File: config.mk
export PLATFORM = ihp-sg13g2
export DESIGN_NAME = shift_reg_univ
export DESIGN_NICKNAME = d
export VERILOG_FILES = /design/src/rtl/shift_reg_pkg.sv /design/src/rtl/shift_core.sv /design/src/rtl/shift_reg_univ.sv
export SDC_FILE = /design/constraint.sdc
export NUM_CORES = 1
export LEC_CHECK = 0
export BUFFER_PORTS_ARGS = -buffer_cell sg13g2_buf_2
export CAP_MARGIN = 20
export CORE_MARGIN = 22
export CORE_UTILIZATION = 25
export CTS_BUF_LIST = sg13g2_buf_4
export DETAILED_ROUTE_END_ITERATION = 16
export GPL_ROUTABILITY_DRIVEN = 0
export GPL_TIMING_DRIVEN = 0
export SYNTH_ARGS = -nofsm -noshare
export SYNTH_HDL_FRONTEND = slang
export SYNTH_SLANG_ARGS = --single-unit
File: constraint.sdc
create_clock -name C -period 1.8 [get_ports C]
set_input_delay 0.36 -clock C [delete_from_list [all_inputs] [get_ports C]]
set_output_delay 0.36 -clock C [all_outputs]
set_load 0.005 [all_outputs]
File: src/rtl/shift_reg_pkg.sv
// Shared MODE encoding and burst FSM state type for the universal shift register.
// Latency: n/a (package only).
// Backpressure: n/a (package only).
package shift_reg_pkg;

    localparam logic [1:0] MODE_HOLD = 2'b00;
    localparam logic [1:0] MODE_SHL  = 2'b01;
    localparam logic [1:0] MODE_SHR  = 2'b10;
    localparam logic [1:0] MODE_LOAD = 2'b11;

    typedef enum logic {
        ST_IDLE  = 1'b0,
        ST_BURST = 1'b1
    } state_t;

    function automatic logic is_shift(input logic [1:0] mode);
        return (mode == MODE_SHL) || (mode == MODE_SHR);
    endfunction

endpackage

File: src/rtl/shift_core.sv
// WIDTH-bit register with hold/shift-left/shift-right/load next-value mux; SHIFT_REG_ROTATE_EN turns shifts into rotates.
// Latency: 1 cycle from op to q.
// Backpressure: none; en low freezes the register.
module shift_core
    import shift_reg_pkg::*;
#(
    parameter int WIDTH = 4
) (
    input  logic             core_clk,
    input  logic             arst_n,
    input  logic             en,
    input  logic [1:0]       op,
    input  logic             sl,
    input  logic             sr,
    input  logic [WIDTH-1:0] p,
    output logic [WIDTH-1:0] q
);

    logic             fill_l;
    logic             fill_r;
    logic [WIDTH-1:0] q_nxt;

`ifdef SHIFT_REG_ROTATE_EN
    // Serial inputs stay on the port list but do not feed the register.
    logic unused_serial;
    assign unused_serial = sl ^ sr;
    assign fill_l        = q[WIDTH-1];
    assign fill_r        = q[0];
`else
    assign fill_l = sl;
    assign fill_r = sr;
`endif

    always_comb begin
        q_nxt = q;
        case (op)
            MODE_SHL:  q_nxt = {q[WIDTH-2:0], fill_l};
            MODE_SHR:  q_nxt = {fill_r, q[WIDTH-1:1]};
            MODE_LOAD: q_nxt = p;
            default:   q_nxt = q;
        endcase
    end

    always_ff @(posedge core_clk or negedge arst_n) begin
        if (!arst_n) begin
            q <= '0;
        end else if (en) begin
            q <= q_nxt;
        end
    end

endmodule

File: src/rtl/shift_reg_univ.sv
// Universal shift register with counted shift bursts (IDLE/BURST FSM); SHIFT_REG_ROTATE_EN selects rotate instead of serial fill.
// Latency: 1 cycle per operation; a burst of CNT shifts completes on the CNT-th enabled edge.
// Backpressure: EN low freezes register, FSM and counter; BUSY flags an active burst.
module shift_reg_univ
    import shift_reg_pkg::*;
#(
    parameter int WIDTH = 4,
    parameter int CW    = $clog2(WIDTH + 1)
) (
    input  logic             C,
    input  logic             nR,
    input  logic             EN,
    input  logic [1:0]       MODE,
    input  logic             SL,
    input  logic             SR,
    input  logic [WIDTH-1:0] P,
    input  logic             START,
    input  logic [CW-1:0]    CNT,
    output logic [WIDTH-1:0] Q,
    output logic [WIDTH-1:0] nQ,
    output logic             SO_L,
    output logic             SO_R,
    output logic             BUSY
);

    localparam logic [CW-1:0] CNT_MAX = CW'(WIDTH);
    localparam logic [CW-1:0] CNT_ONE = CW'(1);

    state_t          state_q;
    logic [CW-1:0]   cnt_q;
    logic [1:0]      dir_q;
    logic [CW-1:0]   cnt_sat;
    logic            burst_req;
    logic [1:0]      core_op;

    assign cnt_sat   = (CNT > CNT_MAX) ? CNT_MAX : CNT;
    assign burst_req = START && (cnt_sat != '0) && is_shift(MODE);

    // During a burst the latched direction drives the core and MODE is ignored.
    always_comb begin
        core_op = MODE;
        if (state_q == ST_BURST) begin
            core_op = dir_q;
        end
    end

    // cnt_q holds the shifts still owed after the current edge while in BURST.
    always_ff @(posedge C or negedge nR) begin
        if (!nR) begin
            state_q <= ST_IDLE;
            cnt_q   <= '0;
            dir_q   <= MODE_SHL;
        end else if (EN) begin
            case (state_q)
                ST_IDLE: begin
                    if (burst_req) begin
                        dir_q <= MODE;
                        if (cnt_sat > CNT_ONE) begin
                            state_q <= ST_BURST;
                            cnt_q   <= cnt_sat - CNT_ONE;
                        end
                    end
                end
                ST_BURST: begin
                    if (cnt_q == CNT_ONE) begin
                        state_q <= ST_IDLE;
                        cnt_q   <= '0;
                    end else begin
                        cnt_q <= cnt_q - CNT_ONE;
                    end
                end
                default: begin
                    state_q <= ST_IDLE;
                    cnt_q   <= '0;
                end
            endcase
        end
    end

    shift_core #(
        .WIDTH (WIDTH)
    ) u_core (
        .core_clk (C),
        .arst_n   (nR),
        .en       (EN),
        .op       (core_op),
        .sl       (SL),
        .sr       (SR),
        .p        (P),
        .q        (Q)
    );

    assign nQ   = ~Q;
    assign SO_L = Q[WIDTH-1];
    assign SO_R = Q[0];
    assign BUSY = (state_q == ST_BURST);

endmodule

* Word-level counts from Yosys, hierarchy flattened
Index checks and enable logic that the tools add are counted. W data, S select, Z words.
Word-level totals: input port bits 15, bits in latches 0, memories 0, output and inout port bits 11, logic and storage cells 37, RAM bits 0, flip-flop bits (word level) 10, bits in read-only memories 0
Operators by class: $add $sub $neg 2, divide/modulo/power cells 0, multipliers 0, order comparisons 2, equal/unequal tests 8, multiplexer cells 11, reductions and logical operators 8, shift operators 0, bitwise gates (word level) 2
Operator list (number):
- $mux W3 | 4
- $pmux W4 S3 | 1
- $eq A2 B2 Y1 const B | 3
- $pmux W3 S2 | 1
- $reduce_and A3 Y1 | 2
- $reduce_bool A3 Y1 | 2
- $sub A3 B1 Y3 const B | 2
- $eq A2 B1 Y1 const B | 2
- $ne A2 B2 Y1 const B | 2
- $not A4 Y4 | 1
- $eq A3 B1 Y1 const B | 1
- $gt A3 B1 Y1 const B | 1
- $gt A3 B3 Y1 const B | 1
- $mux W1 | 3
- $logic_and A1 B1 Y1 | 2
- $mux W2 | 1
- $pmux W1 S2 | 1
- $reduce_and A2 Y1 | 1
- $logic_or A1 B1 Y1 | 1
- $not A1 Y1 | 1

* Longest topological paths before layout
Gate-level depths: netlist (run 1).
word-level depth 7, gate-level depth with buffers 6, mapped depth without buffers 4

* Cells and area by module
Synthesis (run 1) repeated with hierarchy kept, for this count alone.
Unflattened totals: cell total of the unflattened synthesis 81, area, all modules 1220.8 µm²
By module, submodules not included:
- shift_reg_univ | instances 1, seq. area each 293.9 µm², area an instance 796.5 µm², cells each 57
- shift_core | instances 1, seq. area each 196.0 µm², area an instance 424.3 µm², cells each 24

* Worst setup path after synthesis (run 1)
No wires, ideal clock.
kind input to register, start point input port MODE[0], end point register dir_q[0], path slack 0.652 ns, arrival 1.026 ns, stages on the path 5, path through buf_8 -> xor2_1 -> nand4_1 -> a21oi_2 -> mux2_1
On the way: word-level cells in the longest chain between the ends 4, elaborated cells on any way between the ends 5, classes of those cells eq/ne: 2; reduce/logical: 3
RTL lines:
- start: declaration | line shift_reg_univ.sv:13 | input logic [1:0] MODE,
- $eq A2 B1 Y1 / $eq A2 B2 Y1 (equally long branches) | line shift_reg_pkg.sv:17 | return (mode == MODE_SHL) || (mode == MODE_SHR);
- $logic_or A1 B1 Y1 | line shift_reg_pkg.sv:17
- $logic_and A1 B1 Y1 | line shift_reg_univ.sv:37 | assign burst_req = START && (cnt_sat != '0) && is_shift(MODE);
- $reduce_and A3 Y1 (no line)
- end signal: assignment | line shift_reg_univ.sv:52 | dir_q <= MODE_SHL;
- end signal: assignment | line shift_reg_univ.sv:57 | dir_q <= MODE;
- end: declaration | line shift_reg_univ.sv:31 | logic [1:0] dir_q;
Parallel ways exist; a longest one is shown, timed or not. A chain may end at the register's enable or synchronous reset.

* Worst setup path after layout (run 1)
start point register state_q, in the netlist BUSY, end point register u_core.q[2]
On the way: word-level cells in the longest chain between the ends 4, elaborated cells on any way between the ends 7, classes of those cells eq/ne: 3; mux: 2; reduce/logical: 2
RTL lines:
- start: declaration | line shift_reg_univ.sv:29 | state_t state_q;
- start signal: assignment | line shift_reg_univ.sv:50 | state_q <= ST_IDLE;
- start signal: assignment | line shift_reg_univ.sv:59 | state_q <= ST_BURST;
- start signal: assignment | line shift_reg_univ.sv:66 | state_q <= ST_IDLE;
- $mux W2 (*) | line shift_reg_univ.sv:42 | if (state_q == ST_BURST) begin
- $eq A2 B1 Y1 / $eq A2 B2 Y1 (equally long branches) | line shift_core.sv:36 | case (op)
- $reduce_bool A3 Y1 (no line)
- $reduce_and A2 Y1 (no line)
- end signal: assignment | line shift_core.sv:48 | q <= q_nxt;
- end: declaration | line shift_core.sv:16 | output logic [WIDTH-1:0] q
Mark *: on every way between the ends. The rest lies on a longest branch, timed or not.

==> results of run 1 <==
metal layers:
metal,vias to the layer above,share of wire
Metal5,-,0
Metal2,357,0.48
Metal3,14,0.50
Metal1,395,-
Metal4,0,0.017
worst max path at each step:
stage / slack (ns) / depth (start not counted) / endpoint / start
2_1_floorplan: 0.65 / 5 / dir_q[0] / MODE[0]
3_3_place_gp: 0.53 / 5 / dir_q[0] / MODE[1]
3_5_place_dp: 0.53 / 5 / dir_q[1] / MODE[1]
4_1_cts: 0.65 / 6 / dir_q[1] / BUSY
5_1_grt: 0.57 / 7 / u_core.q[2] / BUSY
6_report: 0.66 / 7 / u_core.q[2] / BUSY
sequential cells by signal, indices dropped and copies added (netlist names):
| name | count |
|---|---|
| u_core.q | 4 |
| cnt_q | 3 |
| dir_q | 2 |
| BUSY | 1 |
stage by stage:
step,instances,utilization,hold slack [ns],instance area [µm²]
finish,124,0.310,0.321,1620
global route,124,0.310,0.349,1620
CTS,124,0.310,0.325,1620
detailed placement,121,0.302,0.312,1580
global placement,118,0.297,0.308,1560
floorplan,94,-,0.298,1340
cell type report:
class                      instances  area [µm²]  area share
clock buffer                       3        43.5      0.0268
buffer                             6        76.2      0.0469
timing repair buffer              27         240       0.147
inverter                          10        54.4      0.0335
multi-input combinational         68         720       0.444
sequential                        10         490       0.302
cell usage in the layout, fill, tap and decap left out:
cell type  count
buf_2         24
dfrbpq_1      10
inv_1         10
nand2_1        9
o21ai_1        8
buf_1          7
and2_1         6
a221oi_1       5
a21oi_1        5
nand3b_1       4
nor2_1         4
a22oi_1        4
nand2b_1       4
nor2b_1        3
mux2_1         3
buf_4          3
buf_8          2
nand4_1        2
a21o_1         2
or3_2          1
nand3_1        1
and3_1         1
xor2_1         1
nor3_1         1
or3_1          1
a21oi_2        1
or4_1          1
mux2_2         1
power by group through the flow:
stage,Sequential [µW],Clock (µW),Combinational [µW]
global route,537,122,519
global placement,517,0,444
CTS,524,117,468
floorplan,505,0,297
finish,522,112,464
detailed placement,527,0,465
logic make-up after synthesis:
kind of cell	count (synthesis)	synth area share
simple gates	38	0.267
compound gates	25	0.204
buf+inv	16	0.0974
flops	10	0.365
mux	4	0.0555
xor+xnor	1	0.0108
critical path, stage by stage (launching register included):
cell,delay (ns)
dfrbpq_1,0.25
buf_8,0.11
buf_1,0.15
nand3b_1,0.11
nand3_1,0.06
buf_1,0.16
a221oi_1,0.08
a22oi_1,0.10
==> results.json, run 1 <==
{
  "period_needed_ns": 1.14,
  "avgSynthCellArea_um2": 14.3,
  "core_area_um2": 5240,
  "detail-route-antenna-nets": 0,
  "endpoint_kind": "flip-flop",
  "drive_gt1_frac": 0.258,
  "cts_tree": "done",
  "track_usage": 0.0320,
  "clk_pin_slew_ns": 0.04,
  "synth_area_leaders": "dfrbpq_1 (37%), a221oi_1 (5.4%), o21ai_1 (5.4%)",
  "grt_pass1_wl_mm": 4.87,
  "cts_root_buf": "buf_4",
  "critical_path_peak_fanout": 8,
  "syn_nets": 109,
  "cap_viol_max_count": 0,
  "cts_resized": 0,
  "status": "completed",
  "worstSetupPathType": "flip-flop to flip-flop",
  "grt_pass1_vias": 776,
  "wl_metal3_mm": 1.60,
  "cts_hold_buffers": 0,
  "cts_made_buffers": 3,
  "clock_latency_ns": 0.17,
  "rr_startpoint": "BUSY",
  "rsz0062_at_grt": "false",
  "p_sw_frac": 0.310,
  "yosysSeqAreaShare": 0.365,
  "fin_ws_ns": 0.657,
  "tap_cells": 0,
  "p_int_uw": 757,
  "layout_worst_path_cycle_share": 0.635,
  "drc": 0,
  "rows": 19,
  "cts_buffer_depth": 2,
  "finalPower_uw": 1100,
  "grt_overflow": 0,
  "leakagePower_uw": 0.231,
  "synth_area_leader_cell": "dfrbpq_1",
  "grt_antenna_before_repair": 0,
  "pwr-share-clk": 0.102,
  "finClkSkew_ns": 0.000322,
  "slew_headroom": 0.904,
  "port-buffer-count": 24,
  "r2r_setup_slack_ns": 0.66,
  "dpl_worst_slack_ns": 0.533,
  "crit_path_start_kind": "flip-flop",
  "drt-metal2-wl_mm": 1.54,
  "yosys_warnings": 1,
  "fin_nets": 141,
  "antenna_cells": 0,
  "fillers": 371,
  "synthCells": 94,
  "pwr-share-comb": 0.423,
  "max_freq_mhz": 875,
  "worstReg2RegEnd": "u_core.q[2]",
  "use_metal2": 0.0758,
  "die_y_um": 117,
  "start_util": 0.256,
  "totalWireLength_mm": 3.19,
  "grt_max_degree": 9,
  "wl_per_cell_um": 25.8,
  "metal3_usage": 0.0545,
  "vias": 766,
  "syn_area_um2": 1340,
  "drt_iter0_markers": 58,
  "area_growth_pct": 21.1,
  "cts_setup_buffers": 0,
  "hp-start": "cnt_q[2]",
  "peakVddDrop_mv": 2.42,
  "cp_data_arrival_time_ns": 1.18,
  "cts_max_level": 1,
  "drv_fanout": 0,
  "route.metal4.wl_um": 54,
  "use_metal4": 0,
  "switchingPower_uw": 340,
  "io_pins": 26,
  "r2r_cells": 7,
  "die_area_um2": 13700,
  "synth_flop_cell": "dfrbpq_1",
  "finalHoldViolCount": 0,
  "powerDensity_nw_per_um2": 676,
  "drt_first_pass_iters": 4,
  "ys_types": 26,
  "finalSetupViolCount": 0,
  "netlist_top_cells_count": "dfrbpq_1 (10), inv_1 (10), nand2_1 (9)",
  "hp-class": "flip-flop to flip-flop",
  "worstPathRequired_ns": 1.84,
  "synth-seq-cells": 10,
  "grt-busiest-layer": "Metal2",
  "worst_pin_slew_ns": 0.241,
  "cts_sinks": 10,
  "seq_power_share": 0.475,
  "place_hpwl_mm": 2.64,
  "hold_depth": 1,
  "whs_endpoint": "cnt_q[2]",
  "vias_per_cell": 6.18,
  "maxSlewViolCount": 0,
  "tns_ns": 0,
  "synth_top_area_frac": 0.365,
  "die_w_um": 117
}
(Power assumes the default switching activity.)
==> run 2: changes to the inputs <==
--- a/config.mk
+++ b/config.mk
@@ -5,6 +5,7 @@
 export SDC_FILE = /design/constraint.sdc
 export NUM_CORES = 1
 export LEC_CHECK = 0
+export ABC_AREA = 1
 export BUFFER_PORTS_ARGS = -buffer_cell sg13g2_buf_2
 export CAP_MARGIN = 20
 export CORE_MARGIN = 22
==> constraint.sdc (replaced) <==
create_clock -name C -period 1.2 [get_ports C]
set_input_delay 0.24 -clock C [delete_from_list [all_inputs] [get_ports C]]
set_output_delay 0.24 -clock C [all_outputs]
set_load 0.005 [all_outputs]
==> run 2 against run 1 <==
- routed wire length fell by 15%
- global-route usage fell by 0.28 points
- via count fell by 8.5%
- worst hold slack got worse by 0.060 ns
- highest routed layer unchanged
- critical path type unchanged
- cell count rose by 13%
- largest power group unchanged
==> results.json, run 2 <==
{
  "top_regs": "u_core.q (4), cnt_q (3), dir_q (2)",
  "tap_cells": 0,
  "cts_root_buf": "buf_4",
  "slowest_stage": "dfrbpq_2",
  "port-buffer-count": 25,
  "yosys_warnings": 1,
  "synth_flop_cell": "dfrbpq_1",
  "rsz0062_at_grt": "false",
  "peakVddDrop_mv": 8.57,
  "synth_area_leader_cell": "dfrbpq_1",
  "avgSynthCellArea_um2": 12.2,
  "synth.most_common_cell": "nand2_1",
  "worstSetupPathType": "flip-flop to flip-flop",
  "io_pins": 26,
  "ys_types": 16,
  "totalWireLength_mm": 2.71,
  "place_area_um2": 1520,
  "stdcell_area_um2": 1630,
  "cp_data_arrival_time_ns": 1.15,
  "die_w_um": 115,
  "drv_fanout": 0,
  "endpoint_kind": "flip-flop",
  "grt_max_degree": 9,
  "grt_pass1_vias": 688,
  "cts_sinks": 10,
  "max_freq_mhz": 904,
  "slowest_delay_ns": 0.20,
  "clock_latency_ns": 0.17,
  "rows": 18,
  "slew_headroom": 0.906,
  "synth-seq-cells": 10,
  "period_needed_ns": 1.11,
  "grt_pass1_wl_mm": 4.17,
  "syn_area_um2": 1270,
  "layout_worst_path_cycle_share": 0.921,
  "cts_max_level": 1,
  "synthCells": 104,
  "powerDensity_nw_per_um2": 906,
  "drive_gt1_frac": 0.286,
  "wl_per_cell_um": 19.4,
  "worstPathRequired_ns": 1.24,
  "final_util": 0.337,
  "fillers": 335,
  "hp-class": "input pin to asynchronous set/reset pin",
  "layout_commonest_cell": "nand2_1",
  "vias": 701,
  "detail-route-antenna-nets": 0,
  "cap_viol_max_count": 0,
  "maxSlewViolCount": 0,
  "crit_path_start_kind": "flip-flop",
  "crit_chain": "buf_16 -> buf_8 -> inv_8 -> nand2_2 -> nand2_2 -> buf_4 -> inv_2 -> a21oi_2 -> buf_2 -> nor2_1 -> nor2_1",
  "syn_nets": 119,
  "vias_per_cell": 5.01,
  "netlist_top_cells_count": "nand2_1 (36), nor2_1 (18), nand3_1 (15)",
  "critical_path_peak_fanout": 8,
  "cts_hold_buffers": 0,
  "die_y_um": 115,
  "worst_pin_slew_ns": 0.236,
  "drt_first_pass_iters": 4,
  "cts_tree": "done",
  "area_growth_pct": 28.7,
  "status": "completed",
  "r2r_cells": 11,
  "largest_reg_flops": 4,
  "track_usage": 0.0292,
  "place_hpwl_mm": 2.19,
  "finalHoldViolCount": 0,
  "grt_antenna_before_repair": 0,
  "mostFrequentLayoutCells": "nand2_1 (35), buf_2 (27), nor2_1 (18)",
  "finClkSkew_ns": 0.00658,
  "die_area_um2": 13300,
  "synth_area_leaders": "dfrbpq_1 (39%), nand2_1 (21%), nand3_1 (11%)",
  "clk_pin_slew_ns": 0.04,
  "fin_nets": 157,
  "drt_iter0_markers": 44,
  "cts_buffer_depth": 2,
  "grt_overflow": 0,
  "finalPower_uw": 1480,
  "leakagePower_uw": 0.206,
  "core_area_um2": 4830,
  "regMostFlops": "u_core.q",
  "antenna_cells": 0,
  "finalSetupViolCount": 0,
  "drc": 0,
  "cts_made_buffers": 3,
  "synth_top_area_frac": 0.387,
  "start_util": 0.262,
  "yosysSeqAreaShare": 0.387
}
## run 2: cell types whose count changed in the layout (fill, tap and decap cells not counted), sizes merged, moves of 4 or more
cell    change
nand3      +14
nand2b      -4
o21ai       -7
nor2       +14
and2        -6
a221oi      -5
mux2        -4
nand3b      -4
nand2      +29
## run 2: layout make-up
type                            count  area (µm²)  area share
Sequential cell                    10         492       0.302
Timing Repair Buffer               33         312       0.192
Buffer                              3        59.9      0.0367
Clock buffer                        3        43.5      0.0267
Inverter                           11        74.4      0.0457
Multi-Input combinational cell     80         648       0.398
## run 2: critical path: cells and delay by family (launching register included)
family / cells / cell delay [ns]
buffers and inverters: 6 / 0.48
DFF: 1 / 0.20
and+or+nand+nor: 4 / 0.17
AOI/OAI and AO/OA: 1 / 0.13
## run 2: power breakdown
group	internal, µW	total, µW	switching, µW
logic	302	580	278
clock network	91.6	161	69.3
registers	642	735	93.5
## run 2: final timing paths
check	startpoint	end	slack (ns)
max	BUSY	u_core.q[3]	0.09
min	nR	u_core.q[3]	0.26
max reg2reg	BUSY	u_core.q[3]	0.09
min reg2reg	dir_q[0]	dir_q[0]	0.30
max in group asynchronous	nR	u_core.q[0]	0.64
min in group C	MODE[1]	dir_q[0]	0.30
## run 2: cell families (layout without fill, tap and decap cells)
kind of cell | count (synthesis) | in the layout | share of synthesized area
flip-flops | 10 | 10 | 0.387
AO/OA/AOI/OAI | 5 | 5 | 0.0415
AND/OR/NAND/NOR | 74 | 74 | 0.456
XOR/XNOR | 1 | 1 | 0.0115
buffers and inverters | 14 | 50 | 0.105
## run 2: repair_timing
item,4_1_cts,5_1_grt
setup buffers,0,5
gates resized for setup,4,4
setup endpoints to repair,7,4
pin swaps,0,2
## run 2: stage by stage
stage / hold WS [ns] / std cells / TNS [ns] / setup WS, ns
3_5_place_dp: 0.288 / 132 / -0.952 / -0.234
5_1_grt: 0.258 / 140 / 0 / 0.00639
2_1_floorplan: 0.266 / 104 / 0 / 0.271
6_report: 0.260 / 140 / 0 / 0.0943
3_3_place_gp: 0.280 / 129 / 0 / 0.160
4_1_cts: 0.258 / 135 / 0 / 0.00625
## run 2: metal layers
| metal | vias up | global-route usage | wire length [µm] |
|---|---|---|---|
| Metal5 | - | 0 | 0 |
| Metal4 | 0 | 0 | 30 |
| Metal3 | 6 | 0.0507 | 1260 |
| Metal2 | 290 | 0.0680 | 1430 |
| Metal1 | 405 | - | - |
==> run 3: changes to the inputs <==
--- a/config.mk
+++ b/config.mk
@@ -6,7 +6,7 @@
 export NUM_CORES = 1
 export LEC_CHECK = 0
 export ABC_AREA = 1
-export BUFFER_PORTS_ARGS = -buffer_cell sg13g2_buf_2
+export BUFFER_PORTS_ARGS = -buffer_cell sg13g2_buf_4
 export CAP_MARGIN = 20
 export CORE_MARGIN = 22
 export CORE_UTILIZATION = 25
@@ -14,6 +14,7 @@
 export DETAILED_ROUTE_END_ITERATION = 16
 export GPL_ROUTABILITY_DRIVEN = 0
 export GPL_TIMING_DRIVEN = 0
+export SLEW_MARGIN = 20
 export SYNTH_ARGS = -nofsm -noshare
 export SYNTH_HDL_FRONTEND = slang
 export SYNTH_SLANG_ARGS = --single-unit
==> run 3 against run 2 <==
- non-clock buffer count stayed put
- via count rose by 7.0%
- count of clock-buffer cells in the layout unchanged
- die area did not move
- total power increased by 6.8%
- fmax grew 0.24%
- register-to-register slack barely moved
- largest cell class unchanged
- largest power group unchanged
==> results.json, run 3 (synthesized netlist as in run 2, its figures left out) <==
{
  "peakVddDrop_mv": 11.3,
  "tap_cells": 0,
  "die_w_um": 115,
  "drive_gt1_frac": 0.286,
  "critical_path_peak_fanout": 8,
  "cts_made_buffers": 3,
  "drv_fanout": 0,
  "core_area_um2": 4830,
  "route.metal4.wl_um": 61,
  "area_growth_pct": 39.4,
  "totalWireLength_mm": 2.90,
  "die_area_um2": 13300,
  "cts_root_buf": "buf_4",
  "rr_startpoint": "BUSY",
  "drt_iter0_markers": 33,
  "port-buffer-count": 25,
  "grt_pass1_wl_mm": 4.29,
  "crit_path_start_kind": "flip-flop",
  "cp_data_arrival_time_ns": 1.15,
  "worstReg2RegEnd": "u_core.q[0]",
  "worstSetupPathType": "flip-flop to flip-flop",
  "drc": 0,
  "finalSetupViolCount": 0,
  "grt_overflow": 0,
  "largest_reg_flops": 4,
  "rsz0062_at_grt": "false",
  "cts_sinks": 10,
  "wl_metal3_mm": 1.28,
  "cap_viol_max_count": 0,
  "top_regs": "u_core.q (4), cnt_q (3), dir_q (2)",
  "drt-metal2-wl_mm": 1.56,
  "track_usage": 0.0303,
  "antenna_cells": 0,
  "regMostFlops": "u_core.q",
  "start_util": 0.262,
  "place_hpwl_mm": 2.34,
  "maxSlewViolCount": 0,
  "grt_max_degree": 9,
  "io_pins": 26,
  "endpoint_kind": "flip-flop",
  "cts_hold_buffers": 0,
  "worstPathRequired_ns": 1.25,
  "leakagePower_uw": 0.200,
  "period_needed_ns": 1.10,
  "dpl_worst_slack_ns": -0.271,
  "fin_nets": 157,
  "slew_headroom": 0.904,
  "clk_pin_slew_ns": 0.04,
  "final_util": 0.365,
  "max_freq_mhz": 907,
  "vias_per_cell": 5.36,
  "vias": 750,
  "cts_buffer_depth": 2,
  "finClkSkew_ns": 0.00655,
  "r2r_cells": 11,
  "detail-route-antenna-nets": 0,
  "regArea_um2": 492,
  "r2r_setup_slack_ns": 0.1,
  "layout_worst_path_cycle_share": 0.919,
  "die_y_um": 115,
  "powerDensity_nw_per_um2": 893,
  "hp-class": "input pin to asynchronous set/reset pin",
  "grt_antenna_before_repair": 0,
  "finalHoldViolCount": 0,
  "cts_max_level": 1,
  "clock_latency_ns": 0.17,
  "rows": 18,
  "cts_tree": "done",
  "fillers": 336,
  "mostFrequentLayoutCells": "nand2_1 (35), buf_4 (29), nor2_1 (18)",
  "wl_per_cell_um": 20.7,
  "fin_ws_ns": 0.0970,
  "status": "completed",
  "worst_pin_slew_ns": 0.241,
  "layout_commonest_cell": "nand2_1",
  "drt_first_pass_iters": 4,
  "grt_pass1_vias": 692,
  "multiInputGateArea_um2": 648
}
==> run 3: cell types whose count changed in the layout (fill, tap and decap cells not counted) <==
cell   change
buf_2     -25
buf_4     +25
==> run 3: worst max path at each step <==
stage          slack, ns     endpoint  startpoint
3_5_place_dp       -0.27  u_core.q[1]        BUSY
3_3_place_gp        0.16  u_core.q[0]        BUSY
5_1_grt             0.04  u_core.q[0]        BUSY
6_report             0.1  u_core.q[0]        BUSY
4_1_cts             0.02  u_core.q[1]        BUSY
2_1_floorplan       0.27  u_core.q[0]        BUSY
==> run 3: stage by stage <==
stage	total power, µW	cell area [µm²]	TNS, ns	instances	hold WS (ns)
2_1_floorplan	1040	1270	0	104	0.266
3_3_place_gp	1340	1630	0	129	0.280
3_5_place_dp	1370	1650	-1.10	132	0.287
4_1_cts	1540	1710	0	135	0.253
5_1_grt	1670	1770	0	140	0.248
6_report	1580	1770	0	140	0.254
==> run 3: layer usage <==
layer | GRT usage | vias up | part of all wire
Metal2 | 0.0766 | 328 | 0.54
Metal4 | 0 | 0 | 0.021
Metal3 | 0.0482 | 17 | 0.44
Metal1 | - | 405 | -
Metal5 | 0 | - | 0
==> run 3: final cells by class <==
type,count,share of cell area
Sequential cell,10,0.279
Buffer,3,0.0339
Multi-Input combinational cell,80,0.367
Clock buffer,3,0.0247
Inverter,11,0.0421
Timing Repair Buffer,33,0.254
==> run 3: worst max-delay path: stages, from the launching register on <==
cell      delay, ns
dfrbpq_2       0.20
buf_16         0.08
buf_8          0.08
inv_8          0.03
nand2_2        0.04
nand2_2        0.04
buf_4          0.11
inv_2          0.06
a21oi_2        0.14
buf_2          0.12
nor2_1         0.03
nor2_1         0.05
==> run 3: report_power, final <==
part | switching [µW] | internal (µW)
Combinational | 294 | 380
Clock | 71.6 | 91.7
Sequential | 98.7 | 642
Total | 464 | 1110
==> run 3: timing repair <==
| action | in CTS | in global routing |
|---|---|---|
| pin swaps | 0 | 2 |
| setup buffers | 0 | 5 |
| cloned | 0 | 0 |
| gates resized for setup | 5 | 4 |
| endpoints found under the setup margin | 7 | 4 |
